$ cat src/rtl/amber_imem_loader_if.sv
// Byte-stream and imem-write bundle for the amber boot loader.
// Handshake: a byte moves on a rising edge where iw_byte_valid and
// ow_byte_ready are both high; the source holds iw_byte stable while valid
// is high and not yet accepted, and the loader may drop ready at any time.
interface amber_imem_loader_if #(
  parameter int ADDR_W = 12,
  parameter int DATA_W = 24
);
  logic [7:0]        iw_byte;
  logic              iw_byte_valid;
  logic              ow_byte_ready;
  logic              ow_imem_we;
  logic [ADDR_W-1:0] ow_imem_addr;
  logic [DATA_W-1:0] ow_imem_wdata;
  logic              ow_core_rst;
  logic              ow_done;
  logic              ow_err;

  // Stream source / system side.
  modport master (
    output iw_byte, iw_byte_valid,
    input  ow_byte_ready, ow_imem_we, ow_imem_addr, ow_imem_wdata,
    input  ow_core_rst, ow_done, ow_err
  );

  // Loader side.
  modport slave (
    input  iw_byte, iw_byte_valid,
    output ow_byte_ready, ow_imem_we, ow_imem_addr, ow_imem_wdata,
    output ow_core_rst, ow_done, ow_err
  );
endinterface

$ cat src/rtl/amber_imem_loader.sv
// Boot-time loader: takes a 3-byte big-endian word count N followed by N
// big-endian 24-bit words and writes them to imem addresses 0..N-1, holding
// the amber core in reset until the final word has landed.
module amber_imem_loader #(
  parameter int ADDR_W = 12,
  parameter int DATA_W = 24
) (
  input  logic       iw_clk,
  input  logic       iw_rst_n,
  input  logic       iw_restart,
  amber_imem_loader_if.slave bus,
  output logic [1:0] dbg_state
);

  typedef enum logic [1:0] {
    ST_HDR  = 2'd0,
    ST_DATA = 2'd1,
    ST_DONE = 2'd2,
    ST_ERR  = 2'd3
  } state_t;

  localparam logic [23:0] DEPTH = 24'(2 ** ADDR_W);

  state_t            state;
  logic [1:0]        phase;
  logic [15:0]       hi_bytes;   // bytes captured at phases 0 and 1
  logic [ADDR_W:0]   remaining;  // one extra bit so a full-depth count fits
  logic [ADDR_W-1:0] addr_cnt;
  logic [23:0]       word;
  logic              xfer;
  logic              last_byte;

  // Ready is purely a function of state; restart blocks acceptance outright.
  assign bus.ow_byte_ready = ((state == ST_HDR) || (state == ST_DATA)) && !iw_restart;
  assign xfer      = bus.iw_byte_valid && bus.ow_byte_ready;
  assign last_byte = xfer && (phase == 2'd2);
  assign word      = {hi_bytes, bus.iw_byte};
  assign dbg_state = state;

  // Single FSM: byte assembly, header decode, imem writes and status flags.
  always_ff @(posedge iw_clk or negedge iw_rst_n) begin
    if (!iw_rst_n) begin
      state             <= ST_HDR;
      phase             <= 2'd0;
      hi_bytes          <= 16'd0;
      remaining         <= '0;
      addr_cnt          <= '0;
      bus.ow_imem_we    <= 1'b0;
      bus.ow_imem_addr  <= '0;
      bus.ow_imem_wdata <= '0;
      bus.ow_core_rst   <= 1'b1;
      bus.ow_done       <= 1'b0;
      bus.ow_err        <= 1'b0;
    end else if (iw_restart) begin
      // A write strobe already on the outputs this cycle still lands; only
      // future activity is cancelled.
      state           <= ST_HDR;
      phase           <= 2'd0;
      hi_bytes        <= 16'd0;
      remaining       <= '0;
      addr_cnt        <= '0;
      bus.ow_imem_we  <= 1'b0;
      bus.ow_core_rst <= 1'b1;
      bus.ow_done     <= 1'b0;
      bus.ow_err      <= 1'b0;
    end else begin
      bus.ow_imem_we <= 1'b0;
      if (xfer) begin
        phase <= (phase == 2'd2) ? 2'd0 : phase + 2'd1;
        if (phase == 2'd0) hi_bytes[15:8] <= bus.iw_byte;
        if (phase == 2'd1) hi_bytes[7:0]  <= bus.iw_byte;
      end
      case (state)
        ST_HDR: begin
          if (last_byte) begin
            if (word == 24'd0) begin
              state       <= ST_DONE;
              bus.ow_done <= 1'b1;
            end else if (word > DEPTH) begin
              state      <= ST_ERR;
              bus.ow_err <= 1'b1;
            end else begin
              state     <= ST_DATA;
              remaining <= word[ADDR_W:0];
              addr_cnt  <= '0;
            end
          end
        end
        ST_DATA: begin
          if (last_byte) begin
            bus.ow_imem_we    <= 1'b1;
            bus.ow_imem_addr  <= addr_cnt;
            bus.ow_imem_wdata <= DATA_W'(word);
            addr_cnt          <= addr_cnt + ADDR_W'(1);
            remaining         <= remaining - (ADDR_W + 1)'(1);
            // The final write and the move to DONE share an edge, so the
            // core is released one cycle after the last strobe.
            if (remaining == (ADDR_W + 1)'(1)) begin
              state       <= ST_DONE;
              bus.ow_done <= 1'b1;
            end
          end
        end
        ST_DONE: begin
          bus.ow_core_rst <= 1'b0;
        end
        default: begin
          // ST_ERR: park with the core held in reset until restart.
        end
      endcase
    end
  end

endmodule

$ cat src/flat_wrapper.sv
// flat-port wrapper written by rule: the top's interface ports become plain ports
module amber_imem_loader_flat 
#(
  parameter int ADDR_W = 12,
  parameter int DATA_W = 24
)
  (iw_clk, iw_rst_n, iw_restart, dbg_state, bus_iw_byte, bus_iw_byte_valid, bus_ow_byte_ready, bus_ow_imem_we, bus_ow_imem_addr, bus_ow_imem_wdata, bus_ow_core_rst, bus_ow_done, bus_ow_err);
  amber_imem_loader_if #(.ADDR_W(ADDR_W), .DATA_W(DATA_W)) bus_i ();
  input  logic iw_clk;
  input  logic iw_rst_n;
  input  logic iw_restart;
  output logic [1:0] dbg_state;
  input wire logic [$bits(bus_i.iw_byte)-1:0] bus_iw_byte;
  input wire logic [$bits(bus_i.iw_byte_valid)-1:0] bus_iw_byte_valid;
  output wire logic [$bits(bus_i.ow_byte_ready)-1:0] bus_ow_byte_ready;
  output wire logic [$bits(bus_i.ow_imem_we)-1:0] bus_ow_imem_we;
  output wire logic [$bits(bus_i.ow_imem_addr)-1:0] bus_ow_imem_addr;
  output wire logic [$bits(bus_i.ow_imem_wdata)-1:0] bus_ow_imem_wdata;
  output wire logic [$bits(bus_i.ow_core_rst)-1:0] bus_ow_core_rst;
  output wire logic [$bits(bus_i.ow_done)-1:0] bus_ow_done;
  output wire logic [$bits(bus_i.ow_err)-1:0] bus_ow_err;
  assign bus_i.iw_byte = bus_iw_byte;
  assign bus_i.iw_byte_valid = bus_iw_byte_valid;
  assign bus_ow_byte_ready = bus_i.ow_byte_ready;
  assign bus_ow_imem_we = bus_i.ow_imem_we;
  assign bus_ow_imem_addr = bus_i.ow_imem_addr;
  assign bus_ow_imem_wdata = bus_i.ow_imem_wdata;
  assign bus_ow_core_rst = bus_i.ow_core_rst;
  assign bus_ow_done = bus_i.ow_done;
  assign bus_ow_err = bus_i.ow_err;
  amber_imem_loader #(.ADDR_W(ADDR_W), .DATA_W(DATA_W)) u_core (.iw_clk(iw_clk), .iw_rst_n(iw_rst_n), .iw_restart(iw_restart), .bus(bus_i), .dbg_state(dbg_state));
endmodule
$ cat config.mk
export PLATFORM = ihp-sg13g2
export DESIGN_NAME = amber_imem_loader_flat
export DESIGN_NICKNAME = d
export VERILOG_FILES = /design/src/rtl/amber_imem_loader_if.sv /design/src/rtl/amber_imem_loader.sv /design/src/flat_wrapper.sv
export SDC_FILE = /design/constraint.sdc
export NUM_CORES = 1
export LEC_CHECK = 0
export BUFFER_PORTS_ARGS = -buffer_cell sg13g2_buf_1
export CORE_ASPECT_RATIO = 1.25
export CORE_MARGIN = 30
export CORE_UTILIZATION = 53
export CTS_BUF_LIST = sg13g2_buf_4
export DETAILED_ROUTE_END_ITERATION = 12
export GPL_TIMING_DRIVEN = 0
export PLACE_DENSITY = 0.88
export SLEW_MARGIN = 20
export SYNTH_ARGS = -nofsm -noshare
export SYNTH_HDL_FRONTEND = slang
export SYNTH_SLANG_ARGS = --single-unit
$ cat constraint.sdc
create_clock -name iw_clk -period 1.3 [get_ports iw_clk]
set_input_delay 0 -clock iw_clk [delete_from_list [all_inputs] [get_ports iw_clk]]
set_output_delay 0 -clock iw_clk [all_outputs]
set_load 0.1 [all_outputs]
==> results.yml, run 1 <==
floorplan:
  die_area_um2: 32240
  io_pins: 55
  core-area_um2: 14030
  start_util_pct: 53.76
  tap_cells: 0
  die_width_um: 166.7
  fp.dieH_um: 193.4
  placementRows: 35
final_layout:
  final_cell_mix: "100 x buf_1, 81 x dfrbpq_1, 51 x mux2_1"
  final_common_cell: "buf_1"
  area_growth_pct: 23.64
  drive_above_1_share_pct: 16.48
  fillers: 634
  nNetsFinal: 549
  post-route-util_pct: 66.46
  n_antenna_cell: 0
clock_tree:
  clockBufferDepth: 2
  insertion_delay_ns: 0.29
  cts.sinks: 85
  cts_tree: "done"
  root_buffer: "buf_4"
  htree_levels: 4
  cts.clk_slew.worst_paths_ns: 0.05
  numCtsBuffers: 17
yosys:
  yosys.area_share.simple_pct: 19.60
  synth_seq_cells: 85
  synth_area_per_cell_um2: 18.91
  ys.warnings.count: 1
  syn_inst: 399
  synthMuxAreaShare_pct: 12.27
  syn-num-nets: 411
  synth_cell_type_count: 32
  synth_compound_area_share_pct: 7.984
  synth_comb_area_leader: "simple AND/OR/NAND/NOR gates"
  synthXorXnorAreaFrac_pct: 0.3848
  seq_area_frac_synth_pct: 55.20
  synth_ff_type: "dfrbpq_1"
  netlist_area_um2: 7544
setup_path:
  critPathMaxStageDelay_ns: 0.20
  path_max_fanout: 8
  crit_family: "simple AND/OR/NAND/NOR gates"
  reg2reg_depth: 9
  crit_buf_inv: 3
  cp.arrival_ns: 1.65
  worst_setup_path_end_kind: "flip-flop"
  cp.depth: 9
  start_kind: "flip-flop"
  slowest_stage: "dfrbpq_2"
  crit_path_cell_trace: "nor4_2, nand3_1, buf_2, xnor2_1, nor4_2, buf_2, buf_8, nor3_1, mux2_1"
  worst_ep_required_time_ns: 1.47
  ff2ff_setup_slack_ns: -0.18
  crit_type: "flip-flop to flip-flop"
sta:
  hold_violations: 0
  fin_skew_ns: 0.006144
  finalMaxSlewViolations: 0
  fin_ws_ns: -0.1789
  fmax_mhz: 676.2
  period_share_pct: 113.8
  worstMarginPinSlew_ns: 0.4324
  setup_viol: 26
  drv_fanout: 1
  rsz0062_at_grt: "yes"
  period_needed_ns: 1.479
  max_slew_margin_pct: 82.75
global_route:
  overflow: 0
  grt_max_degree: 17
  gr-usage-all-layers_pct: 7.149
  grt_pass1_wl_mm: 25.98
  grt_pass1_vias: 3598
  antenna_found_initial: 0
run_status:
  status: "finished, violations left"
  violations: "fanout limit, setup timing"
pwr:
  vdd.ir_drop.worst_uv: 8594
  p_leak_nw: 361.0
  power.density_nw_per_um2: 572.4
  fin_total_pwr_mw: 5.339
placement:
  place_congestion: 0.5145
  hpwl_mm: 12.54
  numPortBuffers: 54
detailed_routing:
  drt-pass1-iter-count: 4
  wl_per_cell_um: 31.58
  ant_nets: 0
  avgViaCountPerCell: 6.916
  wl_mm: 17.24
  drt-initial-drc-count: 294
  drc: 0
  vias: 3776
flow_run:
  drv_cap: 0
worst_hold_path:
  min_path_cells: 2
  hold_path_class: "input pin to flip-flop"
## state kept, by name, indices dropped and copies added, names as in the netlist
name,cells
u_core.addr_cnt,12
u_core.bus.ow_core_rst,1
u_core.bus.ow_err,1
u_core.bus.ow_imem_we,1
u_core.bus.ow_done,1
u_core.remaining,13
u_core.phase,2
u_core.hi_bytes,16
u_core.bus.ow_imem_addr,12
u_core.dbg_state,2
u_core.bus.ow_imem_wdata,24
## kinds of logic (layout without fill, tap and decap cells)
logic type      after synthesis  count (layout)
compound gates               62              62
xor+xnor                      2               2
buf+inv                      45             192
flops                        85              85
mux                          51              51
simple gates                154             154
## final timing paths
check,from,end
min,bus_iw_byte[4],u_core.bus.ow_imem_wdata[4]
min reg2reg,u_core.bus.ow_imem_addr[7],u_core.bus.ow_imem_addr[7]
max in group asynchronous,iw_rst_n,u_core.bus.ow_imem_wdata[0]
max reg2reg,u_core.hi_bytes[3],u_core.addr_cnt[11]
min in group asynchronous,iw_rst_n,u_core.remaining[8]
max,u_core.hi_bytes[3],u_core.addr_cnt[11]
## cell type report
type / count / area (um2) / share of cell area, %
multi-input cells: 269 / 3204 / 34.35
clock inverters: 11 / 59.88 / 0.6419
clock buffers: 17 / 246.8 / 2.645
flip-flops and latches: 85 / 4171 / 44.72
repair buffers: 122 / 1225 / 13.13
plain buffers: 20 / 301.2 / 3.229
inverters: 22 / 119.8 / 1.284
## repair_timing
item | CTS | global route
setup buffers | 21 | 6
resized for setup | 46 | 15
endpoints found under the hold margin | 8 | 1
pin swaps | 21 | 19
hold buffers | 6 | 1
setup endpoints to repair | 58 | 53
## routing by layer
metal   global-route usage [%]  part of all wire (%)  wire [um]
Metal5                       0                  0.12         20
Metal3                   9.738                    39       6687
Metal2                   19.79                    52       9035
Metal4                  0.4382                   8.7       1499
## cells in the mapped netlist, types with 7 or more instances
cell	count	area share (%)
nand4_1	7	1.0
inv_1	22	1.6
a21o_1	7	1.2
a21oi_1	19	2.3
nand2_1	26	2.5
and2_1	18	2.2
mux2_1	51	12
buf_1	13	1.3
nor3_1	28	3.4
nand3_1	22	2.6
or3_1	7	1.2
o21ai_1	32	3.8
dfrbpq_1	85	55
nor2_1	15	1.4
## through the flow
step	hold WS, ns	cell area [um2]	setup TNS, ns	std cells	setup slack (ns)
2_1_floorplan	0.09557	7709	-13.08	399	-0.2460
3_3_place_gp	0.2563	8101	-75.45	453	-0.8810
3_5_place_dp	0.2528	8355	-17.86	488	-0.6667
4_1_cts	0.0002718	9177	-1.254	541	-0.08718
5_1_grt	0.007345	9328	-4.704	546	-0.2413
6_report	0.02881	9328	-3.253	546	-0.1789
## power breakdown
| part | switching, mW | internal [mW] | total, mW |
|---|---|---|---|
| combinational | 0.353 | 0.258 | 0.611 |
| sequential | 0.0340 | 3.59 | 3.63 |
| clock | 0.600 | 0.503 | 1.10 |
(Power assumes the default switching activity.)
==> inputs of run 2 (changes only) <==
--- a/config.mk
+++ b/config.mk
@@ -13,6 +13,7 @@
 export DETAILED_ROUTE_END_ITERATION = 12
 export GPL_TIMING_DRIVEN = 0
 export PLACE_DENSITY = 0.88
+export REMOVE_ABC_BUFFERS = 1
 export SLEW_MARGIN = 20
 export SYNTH_ARGS = -nofsm -noshare
 export SYNTH_HDL_FRONTEND = slang
==> results.yml, run 2 (synthesis gave the netlist of run 1 again) <==
run_status:
  status: "finished, violations left"
  violations: "fanout limit, setup timing"
floorplan:
  start_util_pct: 53.76
  core-area_um2: 14030
  io_pins: 55
  fp.dieH_um: 193.4
  die_width_um: 166.7
  placementRows: 35
  tap_cells: 0
  die_area_um2: 32240
clock_tree:
  htree_levels: 4
  numCtsBuffers: 17
  root_buffer: "buf_4"
  cts.sinks: 85
  cts.clk_slew.worst_paths_ns: 0.05
  insertion_delay_ns: 0.29
  cts_tree: "done"
  clockBufferDepth: 2
final_layout:
  instances_no_fill: 540
  regMostFlops: "u_core.bus.ow_imem_wdata"
  n_antenna_cell: 0
  largestRegisters: "u_core.bus.ow_imem_wdata x24, u_core.hi_bytes x16, u_core.remaining x13"
  drive_above_1_share_pct: 14.81
  largest_reg_flops: 24
  area_growth_pct: 19.82
  fin_area_um2: 9039
  final_cell_mix: "105 x buf_1, 78 x dfrbpq_1, 51 x mux2_1"
  nNetsFinal: 543
  final_common_cell: "buf_1"
detailed_routing:
  metal2Wirelength_mm: 8.522
  drt-pass1-iter-count: 5
  avgViaCountPerCell: 6.791
  drt-initial-drc-count: 324
  drc: 0
  wl_per_cell_um: 31.41
  metal4_length_mm: 1.612
  vias: 3667
  metal3WireLength_mm: 6.806
  ant_nets: 0
  wl_mm: 16.96
sta:
  max_slew_margin_pct: 82.45
  fmax_mhz: 713.8
  setup_viol: 21
  setup_tns_ns: -1.158
  rsz0062_at_grt: "yes"
  period_share_pct: 107.8
  fin_skew_ns: 0.006121
  period_needed_ns: 1.401
  worstMarginPinSlew_ns: 0.4400
  drv_fanout: 1
  hold_violations: 0
  fin_ws_ns: -0.1010
  finalMaxSlewViolations: 0
worst_hold_path:
  hold_path_class: "input pin to flip-flop"
  min_path_cells: 3
  whs_endpoint: "u_core.hi_bytes[5]"
  min-delay-start: "bus_iw_byte[5]"
pwr:
  p_int_mw: 4.316
  swShare_pct: 18.46
  switchingPower_mw: 0.9774
  pwr-share-comb_pct: 10.5
  seqPwrFrac_pct: 68.5
  pwr-share-clk_pct: 21.0
  power.density_nw_per_um2: 585.7
  p_leak_nw: 376.3
  vdd.ir_drop.worst_uv: 7944
global_route:
  grt_pass1_wl_mm: 25.19
  gr-usage-all-layers_pct: 6.927
  overflow: 0
  grt_max_degree: 17
  grt_pass1_vias: 3524
  antenna_found_initial: 0
placement:
  numPortBuffers: 54
  placed_cells: 474
  place_congestion: 0.5227
  dpl_cell_area_um2: 8031
  hpwl_mm: 11.68
flow_run:
  drv_cap: 0
setup_path:
  start_kind: "flip-flop"
  ff2ff_setup_slack_ns: -0.10
  slowest_stage: "dfrbpq_2"
  crit_type: "flip-flop to flip-flop"
  crit_top_cell: "buf_4"
  path_max_fanout: 8
  critPathMaxStageDelay_ns: 0.20
  worst_ep_required_time_ns: 1.47
  reg2reg_depth: 9
  worst_setup_path_end_kind: "flip-flop"
  crit_path_cell_trace: "nor4_2, nand3_1, buf_4, xor2_1, a21oi_2, buf_8, buf_4, or3_1, a21oi_1"
  cp.arrival_ns: 1.57
  r2r-start: "u_core.hi_bytes[3]"
  r2r_end: "u_core.addr_cnt[5]"
## run 2: cell count changes in the layout (fill, tap and decap cells not counted), sizes merged
| cell | previous run | this run |
|---|---|---|
| buf | 152 | 145 |
| dlygate4sd3 | 7 | 8 |
## run 2: per-layer routing
metal   track usage [%]  share of wire, %  up-vias
Metal3            9.632                40      214
Metal5                0              0.11        -
Metal2            18.48                50     1700
Metal4           0.8623               9.5        4
Metal1                -                 -     1749
## run 2: layout make-up
cell class                      count  area, um2
Fill cell                         623       4995
Clock buffer                       17      246.8
Multi-Input combinational cell    269       3168
Sequential cell                    85       4177
Inverter                           22      123.4
Clock inverter                     11      59.88
Timing Repair Buffer              136       1265
## run 2: what timing repair did
action / 4_1_cts / 5_1_grt
hold endpoints to repair: 7 / 3
endpoints found under the setup margin: 78 / 47
gates cloned: 0 / 0
gates resized for setup: 42 / 22
pin swaps: 16 / 20
setup buffers: 22 / 10
hold buffers: 5 / 3
## run 2: worst max-delay path, delay by kind of cell (launching register included)
family	cells	cell delay, ns
AND/OR/NAND/NOR	3	0.38
buffers and inverters	3	0.33
AO/OA/AOI/OAI	2	0.26
flip-flops	1	0.20
XOR/XNOR	1	0.13
## run 2: through the flow
stage	power, mW	hold slack [ns]	util [%]	setup slack [ns]
2_1_floorplan	3.903	0.05272	-	-1.709
3_3_place_gp	4.027	0.2496	54.95	-1.367
3_5_place_dp	4.064	0.2792	57.22	-0.4200
4_1_cts	5.215	0.0005039	62.50	-0.04436
5_1_grt	5.452	-0.0004790	64.41	-0.1629
6_report	5.294	0.03016	64.41	-0.1010
## run 2: power groups by stage
stage          combinational [mW]  clock (mW)  sequential, mW
6_report                    0.558        1.11            3.63
3_5_place_dp                0.397           0            3.67
3_3_place_gp                0.339           0            3.69
2_1_floorplan               0.213           0            3.69
5_1_grt                     0.594        1.24            3.62
4_1_cts                     0.472        1.12            3.62
## run 2: worst max-delay path by stage
stage	slack (ns)	startpoint	cells after the start	end
2_1_floorplan	-1.71	u_core.dbg_state[1]	6	u_core.remaining[5]
3_5_place_dp	-0.42	iw_restart	9	u_core.bus.ow_imem_wdata[6]
3_3_place_gp	-1.37	iw_restart	7	u_core.remaining[5]
5_1_grt	-0.16	u_core.hi_bytes[3]	9	u_core.addr_cnt[5]
4_1_cts	-0.04	u_core.hi_bytes[11]	8	u_core.addr_cnt[5]
6_report	-0.10	u_core.hi_bytes[3]	9	u_core.addr_cnt[5]
==> inputs of run 3 (changes only) <==
--- a/config.mk
+++ b/config.mk
@@ -12,7 +12,7 @@
 export CTS_BUF_LIST = sg13g2_buf_4
 export DETAILED_ROUTE_END_ITERATION = 12
 export GPL_TIMING_DRIVEN = 0
-export PLACE_DENSITY = 0.88
+export PLACE_DENSITY_LB_ADDON = 0.15
 export REMOVE_ABC_BUFFERS = 1
 export SLEW_MARGIN = 20
 export SYNTH_ARGS = -nofsm -noshare
==> results.yml, run 3 (synthesis gave the netlist of run 1 again) <==
final_layout:
  fin_area_um2: 9063
  largest_reg_flops: 24
  final_cell_mix: "102 x buf_1, 78 x dfrbpq_1, 51 x mux2_1"
  final_common_cell: "buf_1"
  area_growth_pct: 20.13
  regMostFlops: "u_core.bus.ow_imem_wdata"
  instances_no_fill: 541
  drive_above_1_share_pct: 15.71
  post-route-util_pct: 64.58
  n_antenna_cell: 0
  nNetsFinal: 544
  largestRegisters: "u_core.bus.ow_imem_wdata x24, u_core.hi_bytes x16, u_core.remaining x13"
placement:
  place_congestion: 0.4955
  placed_cells: 475
  numPortBuffers: 54
  hpwl_mm: 11.34
  dpl_cell_area_um2: 8038
global_route:
  antenna_found_initial: 0
  grt_pass1_wl_mm: 23.82
  grt_pass1_vias: 3452
  overflow: 0
  gr-usage-all-layers_pct: 6.579
  grt_max_degree: 17
setup_path:
  crit_start: "u_core.phase[1]"
  r2r-start: "u_core.phase[1]"
  worst_setup_path_end_kind: "flip-flop"
  ff2ff_setup_slack_ns: -0.05
  reg2reg_depth: 7
  cp.arrival_ns: 1.53
  crit_type: "flip-flop to flip-flop"
  r2r_end: "u_core.addr_cnt[9]"
  path_max_fanout: 6
  worst_ep_required_time_ns: 1.47
  start_kind: "flip-flop"
floorplan:
  io_pins: 55
  start_util_pct: 53.76
  tap_cells: 0
  die_width_um: 166.7
  core-area_um2: 14030
  placementRows: 35
  fp.dieH_um: 193.4
  die_area_um2: 32240
detailed_routing:
  ant_nets: 0
  metal3WireLength_mm: 6.311
  drc: 0
  metal4_length_um: 615
  vias: 3403
  wl_mm: 15.77
  avgViaCountPerCell: 6.290
  metal2Wirelength_mm: 8.846
  drt-pass1-iter-count: 4
  drt-initial-drc-count: 235
  wl_per_cell_um: 29.16
sta:
  fin_ws_ns: -0.05155
  rsz0062_at_grt: "yes"
  hold_violations: 0
  worstMarginPinSlew_ns: 0.4453
  drv_fanout: 1
  setup_viol: 14
  fmax_mhz: 739.9
  period_needed_ns: 1.352
  fin_skew_ns: 0.004882
  max_slew_margin_pct: 82.24
  finalMaxSlewViolations: 0
  fin_worst_hold_slack_ns: 0.04103
  period_share_pct: 104.0
pwr:
  power.density_nw_per_um2: 578.3
  vdd.ir_drop.worst_uv: 4613
  p_leak_nw: 364.5
worst_hold_path:
  min-delay-start: "bus_iw_byte[2]"
  whs_endpoint: "u_core.hi_bytes[10]"
  min_path_cells: 3
  hold_path_class: "input pin to flip-flop"
run_status:
  violations: "fanout limit, setup timing"
  status: "finished, violations left"
clock_tree:
  htree_levels: 4
  numCtsBuffers: 17
  cts_tree: "done"
  insertion_delay_ns: 0.29
  cts.sinks: 85
  cts.clk_slew.worst_paths_ns: 0.05
  clockBufferDepth: 2
  root_buffer: "buf_4"
flow_run:
  drv_cap: 0
run 3: cell types whose count changed in the layout (fill, tap and decap cells not counted), moves of 2 or more:
cell / delta
a21oi_1: -4
a21oi_2: +4
buf_1: -3
buf_2: +4
nor3_1: +2
nor3_2: -2
run 3: timing repair:
item                                    in CTS  in global routing
hold buffers                                 7                  1
hold endpoints to repair                     9                  1
cloned                                       0                  0
pin swaps                                   17                 15
setup buffers                               24                 10
resized for setup                           50                 18
endpoints found under the setup margin      77                 48
run 3: per-stage QoR:
| step | setup TNS, ns | setup slack, ns | total power, mW |
|---|---|---|---|
| CTS | -0.2277 | -0.03764 | 5.218 |
| finish | -0.2817 | -0.05155 | 5.241 |
| floorplan | -101.07 | -1.709 | 3.903 |
| global placement | -149.78 | -1.522 | 4.039 |
| global route | -2.564 | -0.1576 | 5.400 |
| detailed placement | -20.41 | -0.4886 | 4.063 |
run 3: layout make-up:
| class | instances | area [um2] |
|---|---|---|
| Clock inverter | 11 | 59.88 |
| Sequential cell | 85 | 4177 |
| Timing Repair Buffer | 137 | 1288 |
| Fill cell | 690 | 4971 |
| Inverter | 22 | 123.4 |
| Clock buffer | 17 | 246.8 |
| Multi-Input combinational cell | 269 | 3168 |
run 3: report_power, final:
group | total [mW] | internal (mW) | switching [mW]
combinational | 0.515 | 0.203 | 0.312
clock | 1.10 | 0.503 | 0.599
sequential | 3.62 | 3.59 | 0.0325
run 3: worst max path at each step:
stage | end | depth (start not counted)
2_1_floorplan | u_core.remaining[5] | 6
3_3_place_gp | u_core.remaining[5] | 7
3_5_place_dp | u_core.addr_cnt[5] | 9
4_1_cts | u_core.addr_cnt[9] | 8
5_1_grt | u_core.addr_cnt[9] | 8
6_report | u_core.addr_cnt[9] | 7
run 3: critical path, cell delays in order, from the launching register on:
cell      delay (ns)
dfrbpq_2        0.20
nor2b_2         0.11
and3_2          0.18
nor2_2          0.07
buf_4           0.10
or3_2           0.22
nor4_2          0.17
mux2_1          0.19
run 3: routing by layer:
layer / share of wire (%) / GRT usage [%] / up-vias
Metal1: - / - / 1751
Metal2: 56 / 17.60 / 1576
Metal3: 40 / 9.525 / 76
Metal4: 3.9 / 0.2686 / 0
Metal5: 0 / 0 / -
